--- config.mk ---
export PLATFORM = ihp-sg13g2
export DESIGN_NAME = dmem_arbiter
export DESIGN_NICKNAME = d
export VERILOG_FILES = /design/src/rtl/dmem_arbiter.sv
export SDC_FILE = /design/constraint.sdc
export NUM_CORES = 1
export LEC_CHECK = 0
export BUFFER_PORTS_ARGS = -buffer_cell sg13g2_buf_2
export CELL_PAD_IN_SITES_DETAIL_PLACEMENT = 0
export CELL_PAD_IN_SITES_GLOBAL_PLACEMENT = 2
export CORE_MARGIN = 30
export CORE_UTILIZATION = 29
export CTS_BUF_LIST = sg13g2_buf_8
export DETAILED_ROUTE_END_ITERATION = 8
export GPL_TIMING_DRIVEN = 0
export PLACE_DENSITY = 0.86
export SKIP_CTS_REPAIR_TIMING = 1
export SYNTH_ARGS = -nofsm -noshare
export SYNTH_HDL_FRONTEND = slang
export SYNTH_SLANG_ARGS = --single-unit
export TNS_END_PERCENT = 5
--- constraint.sdc ---
create_clock -name clk -period 1.3 [get_ports clk]
set_clock_uncertainty 0.1 [all_clocks]
set_input_delay 0.13 -clock clk [delete_from_list [all_inputs] [get_ports clk]]
set_output_delay 0.13 -clock clk [all_outputs]
set_load 0.03 [all_outputs]
--- src/rtl/dmem_arbiter.sv ---
// Data-memory controller: debounced button preload of DEPTH words, then hands the
// write port to the CPU MEM stage and arbitrates the read port against a display reader.
module dmem_arbiter #(
  parameter int DEPTH     = 10,
  parameter int AW        = 4,
  parameter int DW        = 16,
  parameter int DB_CYCLES = 4
) (
  input  logic             clk,
  input  logic             clr,
  input  logic             btn_load,
  input  logic [DW-1:0]    sw_data,
  input  logic             cpu_mem_write,
  input  logic             cpu_mem_read,
  input  logic [AW-1:0]    cpu_addr,
  input  logic [DW-1:0]    cpu_wdata,
  output logic [DW-1:0]    cpu_rdata,
  input  logic             disp_req,
  input  logic [AW-1:0]    disp_addr,
  output logic [DW-1:0]    disp_data,
  output logic             disp_valid,
  output logic             mem_we,
  output logic [AW-1:0]    mem_waddr,
  output logic [DW-1:0]    mem_wdata,
  output logic [AW-1:0]    mem_raddr,
  input  logic [DW-1:0]    mem_rdata,
  output logic             cpu_run,
  output logic [DEPTH-1:0] load_led,
  output logic             load_done,
  output logic             addr_err
);

  // state  | meaning
  // S_LOAD | preload via button presses, CPU held, CPU requests ignored
  // S_RUN  | CPU owns the write port; terminal until reset
  typedef enum logic {S_LOAD, S_RUN} state_t;

  localparam int               CW       = (DB_CYCLES > 2) ? $clog2(DB_CYCLES) : 1;
  localparam logic [CW-1:0]    DB_LAST  = CW'(DB_CYCLES - 1);
  localparam logic [AW-1:0]    PTR_LAST = AW'(DEPTH - 1);
  localparam logic [AW-1:0]    DEPTH_A  = AW'(DEPTH);
  localparam logic [DEPTH-1:0] LED_INIT = {1'b1, {(DEPTH-1){1'b0}}};

  state_t           state_q, state_d;
  logic [AW-1:0]    load_ptr_q, load_ptr_d;
  logic [DEPTH-1:0] load_led_q, load_led_d;
  logic             load_done_q, load_done_d;
  logic             cpu_run_q, cpu_run_d;

  logic             btn_s1_q, btn_s2_q;
  logic             btn_lvl_q, btn_lvl_prev_q;
  logic [CW-1:0]    db_cnt_q;
  logic             load_stb_q;

  logic             disp_valid_q;
  logic [DW-1:0]    disp_data_q;
  logic             addr_err_q;

  logic             cpu_legal, disp_legal, cpu_rd, disp_grant, in_run;

  // Synchronizer, debounce and rising-edge strobe of the accepted level
  always_ff @(posedge clk) begin
    if (!clr) begin
      btn_s1_q       <= 1'b0;
      btn_s2_q       <= 1'b0;
      btn_lvl_q      <= 1'b0;
      btn_lvl_prev_q <= 1'b0;
      db_cnt_q       <= '0;
      load_stb_q     <= 1'b0;
    end else begin
      btn_s1_q       <= btn_load;
      btn_s2_q       <= btn_s1_q;
      btn_lvl_prev_q <= btn_lvl_q;
      load_stb_q     <= btn_lvl_q & ~btn_lvl_prev_q;
      if (btn_s2_q == btn_lvl_q) begin
        db_cnt_q <= '0;
      end else if (db_cnt_q == DB_LAST) begin
        btn_lvl_q <= btn_s2_q;
        db_cnt_q  <= '0;
      end else begin
        db_cnt_q <= db_cnt_q + 1'b1;
      end
    end
  end

  assign in_run     = (state_q == S_RUN);
  assign cpu_legal  = (cpu_addr < DEPTH_A);
  assign disp_legal = (disp_addr < DEPTH_A);
  assign cpu_rd     = in_run & cpu_mem_read;
  assign disp_grant = ~cpu_rd & disp_req & ~disp_valid_q;
  assign mem_raddr  = cpu_rd ? cpu_addr : disp_addr;
  assign cpu_rdata  = (cpu_rd & cpu_legal) ? mem_rdata : '0;

  always_comb begin
    state_d     = state_q;
    load_ptr_d  = load_ptr_q;
    load_led_d  = load_led_q;
    load_done_d = load_done_q;
    cpu_run_d   = cpu_run_q;
    mem_we      = 1'b0;
    mem_waddr   = load_ptr_q;
    mem_wdata   = sw_data;
    case (state_q)
      S_LOAD: begin
        if (load_stb_q) begin
          mem_we     = 1'b1;
          load_ptr_d = load_ptr_q + 1'b1;
          if (load_ptr_q == PTR_LAST) begin
            state_d     = S_RUN;
            load_led_d  = LED_INIT;
            load_done_d = 1'b1;
            cpu_run_d   = 1'b1;
          end else begin
            load_led_d = load_led_q >> 1;
          end
        end
      end
      S_RUN: begin
        mem_we    = cpu_mem_write & cpu_legal;
        mem_waddr = cpu_addr;
        mem_wdata = cpu_wdata;
      end
      default: state_d = S_LOAD;
    endcase
  end

  always_ff @(posedge clk) begin
    if (!clr) begin
      state_q      <= S_LOAD;
      load_ptr_q   <= '0;
      load_led_q   <= LED_INIT;
      load_done_q  <= 1'b0;
      cpu_run_q    <= 1'b0;
      disp_valid_q <= 1'b0;
      disp_data_q  <= '0;
      addr_err_q   <= 1'b0;
    end else begin
      state_q      <= state_d;
      load_ptr_q   <= load_ptr_d;
      load_led_q   <= load_led_d;
      load_done_q  <= load_done_d;
      cpu_run_q    <= cpu_run_d;
      disp_valid_q <= disp_grant;
      if (disp_grant) disp_data_q <= disp_legal ? mem_rdata : '0;
      addr_err_q   <= in_run & (cpu_mem_read | cpu_mem_write) & ~cpu_legal;
    end
  end

  assign disp_data  = disp_data_q;
  assign disp_valid = disp_valid_q;
  assign addr_err   = addr_err_q;
  assign cpu_run    = cpu_run_q;
  assign load_led   = load_led_q;
  assign load_done  = load_done_q;

endmodule

==> summary.txt, run 1 <==
N_taps -> 0
DRC -> 0
FF-to-FF path depth -> 8
DR vias/cell -> 5.09
Synthesis-stage register bit count -> 41
Clock latency on the worst-skew pair -> 0.17 ns
Final setup fails -> 11
WP data required -> 1.07 ns
Failing checks -> setup timing
Fmax -> 746 MHz
GP Congestion -> 0.615
Final Cycle Share -> 1.03
Worst setup margin -> -0.0405 ns
Buffers on Ports -> 131
Reg2reg start -> in_run
Max-Slew Margin vs Limit -> 0.926
Overflow left after global routing -> 0
Hold path cells -> 3
Slew Limit Fails -> 0
Multi-input logic area -> 0.00178 sq mm
Initial antenna violation count -> 0
RSZ-0062 raised after global routing -> true
Worst EP arrival -> 1.11 ns
Slew @ Worst Pin -> 0.185 ns
Wire per inst -> 29.0 um
Worst stage delay on the critical path -> 0.19 ns
H-tree lvl count -> 3
Starting DRT DRC Count -> 91
Worst-path cell chain -> buf_8, buf_16, and2_2, and2_1, buf_8, buf_16, buf_16, and2_1, buf_8
First-pass iteration count of the detailed router -> 4
Number of buffers created by CTS -> 9
Overall die width -> 178 um
IO Pins -> 133
Status -> finished, violations left
DRT antenna net count -> 0
Max IR drop VDD -> 4260 uV
Share of layout cells above drive strength 1 -> 0.381
Hold Path End -> disp_data[13]
Critical Path End Type -> output pin
Mapped Cells -> 223
Top Family by Delay on Critical Path -> buffers and inverters
Die Y -> 178 um
CTS tree -> built
CP max FO -> 8
Worst hold start -> mem_rdata[13]
Final hold violation count -> 0
Min Hold Slack -> 0.0521 ns
DP Wirelength -> 10,700 um
Final Critical Period -> 1.34 ns
Area Growth Syn to Fin -> 55.2%
# fillers -> 864
DP Cell Count -> 409
Root Buffer -> buf_8
Number of global-route vias before repair -> 2,321
Worst reg2reg setup slack -> 0.05 ns
Layout Cells excl Fill -> 431
Worst-path clk slew -> 0.03 ns
Kind of critical path -> reg -> out
DR vias -> 2,192
All-Layer GR Usage -> 0.0510
Clock Path Buffers -> 2
Largest net degree at the start of global routing -> 9
Mapped Avg Cell Area -> 18.1 sq um
Cell Rows -> 31
Worst r2r dst -> load_led[6]
Fin nets -> 488
Seq/Total Area, Yosys -> 0.497
Slowest CP cell -> dfrbpq_1
Initial Util -> 0.293
Max-fanout violation count -> 0
Final wirelength -> 12,500 um
First-pass GRT wire length -> 17,700 um
Number of diodes -> 0
Maxcap violations -> 0
Total Die Area -> 0.0317 sq mm
Crit path buf inv count -> 6
CP startpoint kind -> register
Register Area -> 0.00201 sq mm
Synthesized area -> 0.00404 sq mm
Min-Delay Path Class -> in -> reg
Distinct cell type count after synthesis -> 25
Leak -> 0.508 uW
Clock Sinks -> 41
PD cells -> 460 mW/mm^2
YS warnings -> 1
Setup TNS Final -> -0.325 ns
Core Region -> 0.0138 sq mm
[worst max path at each step]
stage / startpoint / endpoint / depth (start not counted)
after floorplan: in_run / cpu_rdata[10] / 7
after global placement: in_run / cpu_rdata[13] / 8
after detailed placement: in_run / cpu_rdata[13] / 10
after CTS: in_run / cpu_rdata[13] / 10
after global routing: in_run / cpu_rdata[13] / 9
final: in_run / cpu_rdata[13] / 9
[cells in the final DEF (no fill, tap or decap)]
master,instances
buf_4,6
nand3_1,5
buf_2,127
nor3_1,2
buf_8,25
dfrbpq_1,41
nor2_1,7
mux2_1,32
buf_1,20
nand2b_1,1
nor4_1,1
nor2b_2,1
a21oi_1,20
and3_1,9
xnor2_1,2
dlygate4sd3_1,1
tiehi,41
o21ai_1,21
nand4_1,19
nand2_1,8
nand3b_1,1
nand2b_2,1
inv_1,11
xor2_1,2
and2_1,21
buf_16,3
nor2b_1,2
and2_2,1
[final cells by class]
type | count | area share
clock inverter | 7 | 0.00607
clock buffer | 9 | 0.0338
sequential | 41 | 0.320
tie | 41 | 0.0474
inverter | 4 | 0.00347
timing repair buffer | 153 | 0.267
buffer | 20 | 0.0379
multi-input combinational | 156 | 0.284
[cell usage after synthesis]
master | count | share of area
buf_8 | 3 | 0.017
o21ai_1 | 21 | 0.047
xnor2_1 | 2 | 0.0072
buf_1 | 8 | 0.014
nand2_1 | 8 | 0.014
inv_1 | 4 | 0.0054
nor2_1 | 7 | 0.013
nor4_1 | 1 | 0.0027
nor2b_2 | 1 | 0.0031
nor2b_1 | 2 | 0.0045
nand3b_1 | 1 | 0.0031
tiehi | 1 | 0.0018
nand3_1 | 5 | 0.011
buf_2 | 9 | 0.020
and2_1 | 22 | 0.049
buf_4 | 1 | 0.0036
nand2b_2 | 1 | 0.0036
xor2_1 | 2 | 0.0072
nor3_1 | 2 | 0.0045
nand4_1 | 19 | 0.051
mux2_1 | 32 | 0.14
and3_1 | 9 | 0.028
nand2b_1 | 1 | 0.0022
dfrbpq_1 | 41 | 0.50
a21oi_1 | 20 | 0.045
[power by group]
group | internal [uW] | switching, uW | total [uW]
Sequential | 1740 | 9.14 | 1750
Combinational | 116 | 155 | 271
Clock | 525 | 346 | 871
[stage by stage]
stage	power (uW)	utilization	instance area (sq um)	setup slack, ns
finish	2890	0.455	6280	-0.0405
global placement	2020	0.401	5520	0.159
global route	3000	0.455	6280	-0.0987
CTS	2920	0.427	5880	-0.436
floorplan	1890	-	4330	0.254
detailed placement	2030	0.409	5630	-0.221
[state kept, by name, summed over array words and instances (netlist names)]
register	count
in_run	1
load_stb_q	1
db_cnt_q	2
btn_s2_q	1
load_led	10
btn_lvl_prev_q	1
load_ptr_q	4
disp_data	16
cpu_run	1
btn_lvl_q	1
disp_valid	1
btn_s1_q	1
addr_err	1
[kinds of logic (layout without fill, tap and decap cells)]
kind of cell              count (synthesis)  in the layout  share of synthesized area
AOI/OAI and AO/OA                        41             41                     0.0920
xor gates and xnor gates                  4              4                     0.0144
buffers and inverters                    25            193                     0.0610
DFF                                      41             41                      0.497
muxes                                    32             32                      0.144
other                                     1             41                    0.00179
and+or+nand+nor                          79             79                      0.191
[worst min-delay path, stage by stage]
cell and delay, ns:
buf_2 0.06, nand4_1 0.04, a21oi_1 0.05
[layer usage]
metal	GRT usage	up-vias	wire (um)
Metal4	0	0	101
Metal5	0	-	0
Metal2	0.125	987	6510
Metal3	0.0836	16	5890
Metal1	-	1189	-
(Power assumes the default switching activity.)
==> run 2: changes to the inputs <==
--- a/config.mk
+++ b/config.mk
@@ -13,7 +13,7 @@
 export CTS_BUF_LIST = sg13g2_buf_8
 export DETAILED_ROUTE_END_ITERATION = 8
 export GPL_TIMING_DRIVEN = 0
-export PLACE_DENSITY = 0.86
+export PLACE_DENSITY = 0.83
 export SKIP_CTS_REPAIR_TIMING = 1
 export SYNTH_ARGS = -nofsm -noshare
 export SYNTH_HDL_FRONTEND = slang
==> run 2 against run 1 <==
Against the previous run: the flow still finishes with violations (setup timing); fmax decreased by 0.30%; combinational power about the same; clock power about the same; sequential power about the same; wire length decreased by 1.7%; non-clock buffer count increased by 1; flip-flop and latch count unchanged; cell area increased by 0.75%; count of clock-buffer cells in the layout unchanged; power about the same; critical endpoint is now cpu_rdata[10]; largest cell class unchanged.
==> summary.txt, run 2 (synthesized netlist as in run 1, its figures left out) <==
Status -> finished, violations left
Failing checks -> setup timing
Clock latency on the worst-skew pair -> 0.17 ns (about the same)
Kind of critical path -> reg -> out
Worst setup margin -> -0.0445 ns (-0.00401 ns)
Post-layout power -> 2890 uW (about the same)
Overflow left after global routing -> 0 (unchanged)
DRT antenna net count -> 0 (unchanged)
FF-to-FF path depth -> 8 (unchanged)
Largest net degree at the start of global routing -> 9 (unchanged)
Overall die width -> 178 um (unchanged)
Maxcap violations -> 0 (unchanged)
CTS tree -> built
First-pass iteration count of the detailed router -> 4 (unchanged)
Worst r2r dst -> disp_data[4]
PD cells -> 457 mW/mm^2 (-0.74%)
Slew @ Worst Pin -> 0.201 ns (+0.0160 ns)
DR vias/cell -> 5.05 (-0.64%)
Final core occ -> 0.459 (+0.00342)
Clock Path Buffers -> 2 (unchanged)
All-Layer GR Usage -> 0.0509 (-0.000156)
Final setup fails -> 8 (-3)
Hold path cells -> 3 (unchanged)
Fmax -> 744 MHz (-0.30%)
CP startpoint -> in_run
Max-fanout violation count -> 0 (unchanged)
Placed Area -> 0.00563 sq mm (unchanged)
Max-Slew Margin vs Limit -> 0.920 (-0.00639)
Max IR drop VDD -> 4000 uV (-6.1%)
IO Pins -> 133 (unchanged)
Final Cycle Share -> 1.03 (+0.00309)
Worst-path cell chain -> buf_8, buf_16, and2_2, and2_1, buf_8, buf_16, buf_16, and2_1, buf_8
Worst slack, placed -> -0.219 ns (+0.00196 ns)
Cell Rows -> 31 (unchanged)
N_taps -> 0 (unchanged)
Final wirelength -> 12,300 um (-1.7%)
Number of diodes -> 0 (unchanged)
Worst hold start -> mem_rdata[2]
Initial antenna violation count -> 0 (unchanged)
DP Wirelength -> 10,500 um (-1.5%)
H-tree lvl count -> 3 (unchanged)
DRC -> 0 (unchanged)
Area Growth Syn to Fin -> 56.3%
DP Cell Count -> 409 (unchanged)
Core Region -> 0.0138 sq mm (unchanged)
Leak -> 0.512 uW (+0.88%)
First-pass GRT wire length -> 17,400 um (-1.8%)
Number of buffers created by CTS -> 9 (unchanged)
Buffers on Ports -> 131 (unchanged)
Worst-path clk slew -> 0.03 ns (about the same)
Layout Cells excl Fill -> 432 (+0.23%)
Root Buffer -> buf_8
WP data required -> 1.07 ns (about the same)
Die Y -> 178 um (unchanged)
Total Die Area -> 0.0317 sq mm (unchanged)
Critical Path End Type -> output pin
Clock Sinks -> 41 (unchanged)
Worst stage delay on the critical path -> 0.18 ns (about the same)
CP max FO -> 8 (unchanged)
Slowest CP cell -> dfrbpq_1
Largest register FFs -> 16 (unchanged)
Fin nets -> 489 (+0.20%)
Worst EP arrival -> 1.11 ns (about the same)
RSZ-0062 raised after global routing -> true
Worst reg2reg setup slack -> 0.08 ns (+0.03 ns)
Number of global-route vias before repair -> 2,330 (+0.39%)
Reg2reg start -> in_run
Fin area -> 0.00632 sq mm (+0.75%)
Wire per inst -> 28.4 um (-1.9%)
Share of layout cells above drive strength 1 -> 0.375 (-0.00551)
Final Critical Period -> 1.34 ns (+0.00401 ns)
Starting DRT DRC Count -> 79 (-13%)
Highest-count cells in the layout ignoring fill and taps -> buf_2 (122), dfrbpq_1 (41), tiehi (41), mux2_1 (32), buf_8 (28)
GP Congestion -> 0.598 (-2.8%)
DR vias -> 2,183 (-0.41%)
Hold Path End -> disp_data[2]
Final hold violation count -> 0 (unchanged)
Initial Util -> 0.293 (unchanged)
Min-Delay Path Class -> in -> reg
Leading cell type in the layout, fill and taps excluded -> buf_2
CP startpoint kind -> register
Slew Limit Fails -> 0 (unchanged)
-- run 2: worst max-delay path by stage --
| stage | to | cells past startpoint |
|---|---|---|
| after floorplan | cpu_rdata[10] | 7 |
| after global placement | cpu_rdata[13] | 8 |
| after detailed placement | cpu_rdata[13] | 10 |
| after CTS | cpu_rdata[13] | 10 |
| after global routing | cpu_rdata[10] | 9 |
| final | cpu_rdata[10] | 9 |
-- run 2: routing by layer --
metal / GRT usage / routed length, um / vias to the layer above / share of wire
Metal1: - / - / 1194 / -
Metal2: 0.121 / 6210 / 967 / 0.51
Metal3: 0.0860 / 6020 / 22 / 0.49
Metal4: 0 / 63 / 0 / 0.0051
Metal5: 0 / 0 / - / 0
-- run 2: cell type report --
cell class                 count  area [sq um]
timing repair buffer         154          1720
clock buffer                   9           212
buffer                        20           238
multi-input combinational    156          1780
tie                           41           298
fill                         836          7460
sequential                    41          2010
clock inverter                 7          38.1
inverter                       4          21.8
-- run 2: power breakdown --
group,switching [uW],internal [uW]
Sequential,8.85,1740
Combinational,155,116
Clock,346,524
Total,510,2380
-- run 2: per-stage QoR --
stage	hold WS, ns	TNS [ns]
floorplan	0.114	0
global placement	0.119	0
detailed placement	0.120	-2.87
CTS	0.000189	-9.56
global route	0.0414	-1.39
finish	0.0439	-0.301
-- run 2: critical path, delay by kind of cell, from the launching register on --
family | cells | cell delay [ns]
buffers and inverters | 6 | 0.45
DFF | 1 | 0.18
and+or+nand+nor | 3 | 0.31
==> run 3: changes to the inputs <==
--- a/config.mk
+++ b/config.mk
@@ -14,6 +14,7 @@
 export DETAILED_ROUTE_END_ITERATION = 8
 export GPL_TIMING_DRIVEN = 0
 export PLACE_DENSITY = 0.83
+export REMOVE_ABC_BUFFERS = 1
 export SKIP_CTS_REPAIR_TIMING = 1
 export SYNTH_ARGS = -nofsm -noshare
 export SYNTH_HDL_FRONTEND = slang
==> run 3 against run 2 <==
Against the previous run: the flow still finishes with violations (setup timing); clock power up 0.5%; final cell count down 2.3%; critical path type unchanged; utilization down 1.0 points; die area unchanged.
==> summary.txt, run 3 (synthesized netlist as in run 1, its figures left out) <==
Status -> finished, violations left
Failing checks -> setup timing
Die Y -> 178 um (unchanged)
Leading cell type in the layout, fill and taps excluded -> buf_2
Critical Path End Type -> output pin
DRC -> 0 (unchanged)
Worst setup margin -> -0.0975 ns (-0.0530 ns)
Overall die width -> 178 um (unchanged)
N_taps -> 0 (unchanged)
Min-Delay Path Class -> in -> reg
Worst-path clk slew -> 0.03 ns (about the same)
# fillers -> 869 (+3.9%)
Reg2reg start -> in_run
CTS tree -> built
Fin nets -> 479 (-2.0%)
Cell Rows -> 31 (unchanged)
DR vias/cell -> 5.21 (+3.1%)
Worst EP arrival -> 1.17 ns (+0.06 ns)
Number of buffers created by CTS -> 9 (unchanged)
Clock Path Buffers -> 2 (unchanged)
DRT antenna net count -> 0 (unchanged)
Area Growth Syn to Fin -> 52.8%
Placed Area -> 0.00550 sq mm (-2.4%)
Slew Limit Fails -> 0 (unchanged)
Largest register FFs -> 16 (unchanged)
Slew @ Worst Pin -> 0.202 ns (+0.000756 ns)
Fin area -> 0.00618 sq mm (-2.2%)
CP max FO -> 8 (unchanged)
H-tree lvl count -> 3 (unchanged)
Worst stage delay on the critical path -> 0.19 ns (about the same)
Max-fanout violation count -> 0 (unchanged)
Fmax -> 716 MHz (-3.8%)
Starting DRT DRC Count -> 84 (+6.3%)
IO Pins -> 133 (unchanged)
Core Region -> 0.0138 sq mm (unchanged)
Max-Slew Margin vs Limit -> 0.920 (about the same)
DP Cell Count -> 400 (-2.2%)
Metal2 Routed Length -> 6850 um (+10%)
Top Family by Delay on Critical Path -> buffers and inverters
Total Die Area -> 0.0317 sq mm (unchanged)
Final wirelength -> 12,900 um (+5.2%)
Kind of critical path -> reg -> out
Number of global-route vias before repair -> 2,326 (-0.17%)
Metal4 wire len -> 278 um (+340%)
Share of layout cells above drive strength 1 -> 0.377 (+0.00178)
Initial antenna violation count -> 0 (unchanged)
Worst hold start -> clr
PD cells -> 468 mW/mm^2 (+2.4%)
Crit path buf inv count -> 6 (unchanged)
Layout Cells excl Fill -> 422 (-2.3%)
WP data required -> 1.07 ns (about the same)
All-Layer GR Usage -> 0.0532 (+0.00234)
Clock latency on the worst-skew pair -> 0.17 ns (about the same)
Clock Sinks -> 41 (unchanged)
Max IR drop VDD -> 5080 uV (+27%)
Highest-count cells in the layout ignoring fill and taps -> buf_2 (122), tiehi (41), dfrbpq_1 (40), mux2_1 (32), buf_8 (28)
Number of diodes -> 0 (unchanged)
Min Hold Slack -> 0.0261 ns (-0.0178 ns)
CP startpoint -> in_run
Overflow left after global routing -> 0 (unchanged)
Buffers on Ports -> 132 (+0.76%)
DR vias -> 2,199 (+0.73%)
Wire per inst -> 30.6 um (+7.7%)
Final Cycle Share -> 1.08 (+0.0407)
DP Wirelength -> 10,900 um (+4.0%)
Slowest CP cell -> dfrbpq_2
Final Critical Period -> 1.40 ns (+0.0530 ns)
Final setup fails -> 18 (+10)
CP startpoint kind -> register
First-pass GRT wire length -> 17,900 um (+3.1%)
GP Congestion -> 0.609 (+1.7%)
Worst-path cell chain -> buf_8, buf_16, and2_2, buf_8, and2_2, buf_8, buf_16, and2_1, buf_8
Leak -> 0.513 uW (+0.22%)
Maxcap violations -> 0 (unchanged)
Largest net degree at the start of global routing -> 9 (unchanged)
Post-layout power -> 2890 uW (+0.15%)
Initial Util -> 0.293 (unchanged)
Crit-path most repeated cell -> buf_8
Final hold violation count -> 0 (unchanged)
RSZ-0062 raised after global routing -> true
Metal3 WL -> 5800 um (-3.6%)
Root Buffer -> buf_8
First-pass iteration count of the detailed router -> 4 (unchanged)
==> run 3: metal layers <==
metal,global-route usage,share of wire
Metal2,0.134,0.53
Metal3,0.0839,0.45
Metal5,0,0
Metal4,0,0.022
==> run 3: power breakdown <==
part | switching [uW] | internal, uW
clock | 350 | 524
sequential | 8.76 | 1740
combinational | 159 | 112
==> run 3: path summary, 6_finish.rpt <==
check | endpoint | slack, ns | cells past startpoint
max | cpu_rdata[13] | -0.1 | 9
min | load_led[9] | 0.03 | 2
max reg2reg | disp_data[12] | 0.11 | 7
min reg2reg | load_stb_q | 0.12 | 1
==> run 3: final cells by class <==
type,instances,area [sq um],area share
Sequential cell,41,2010,0.325
Timing Repair Buffer,164,1810,0.294
Multi-Input combinational cell,156,1790,0.289
Tie cell,41,298,0.0481
Clock buffer,9,212,0.0343
Clock inverter,7,38.1,0.00616
Inverter,4,21.8,0.00352
==> run 3: metrics by stage <==
stage,setup slack [ns],TNS (ns),util
2_1_floorplan,-0.386,-10.22,-
3_3_place_gp,-0.922,-31.00,0.385
3_5_place_dp,-0.549,-8.88,0.399
4_1_cts,-0.743,-12.29,0.417
5_1_grt,-0.154,-2.18,0.449
6_report,-0.0975,-1.09,0.449
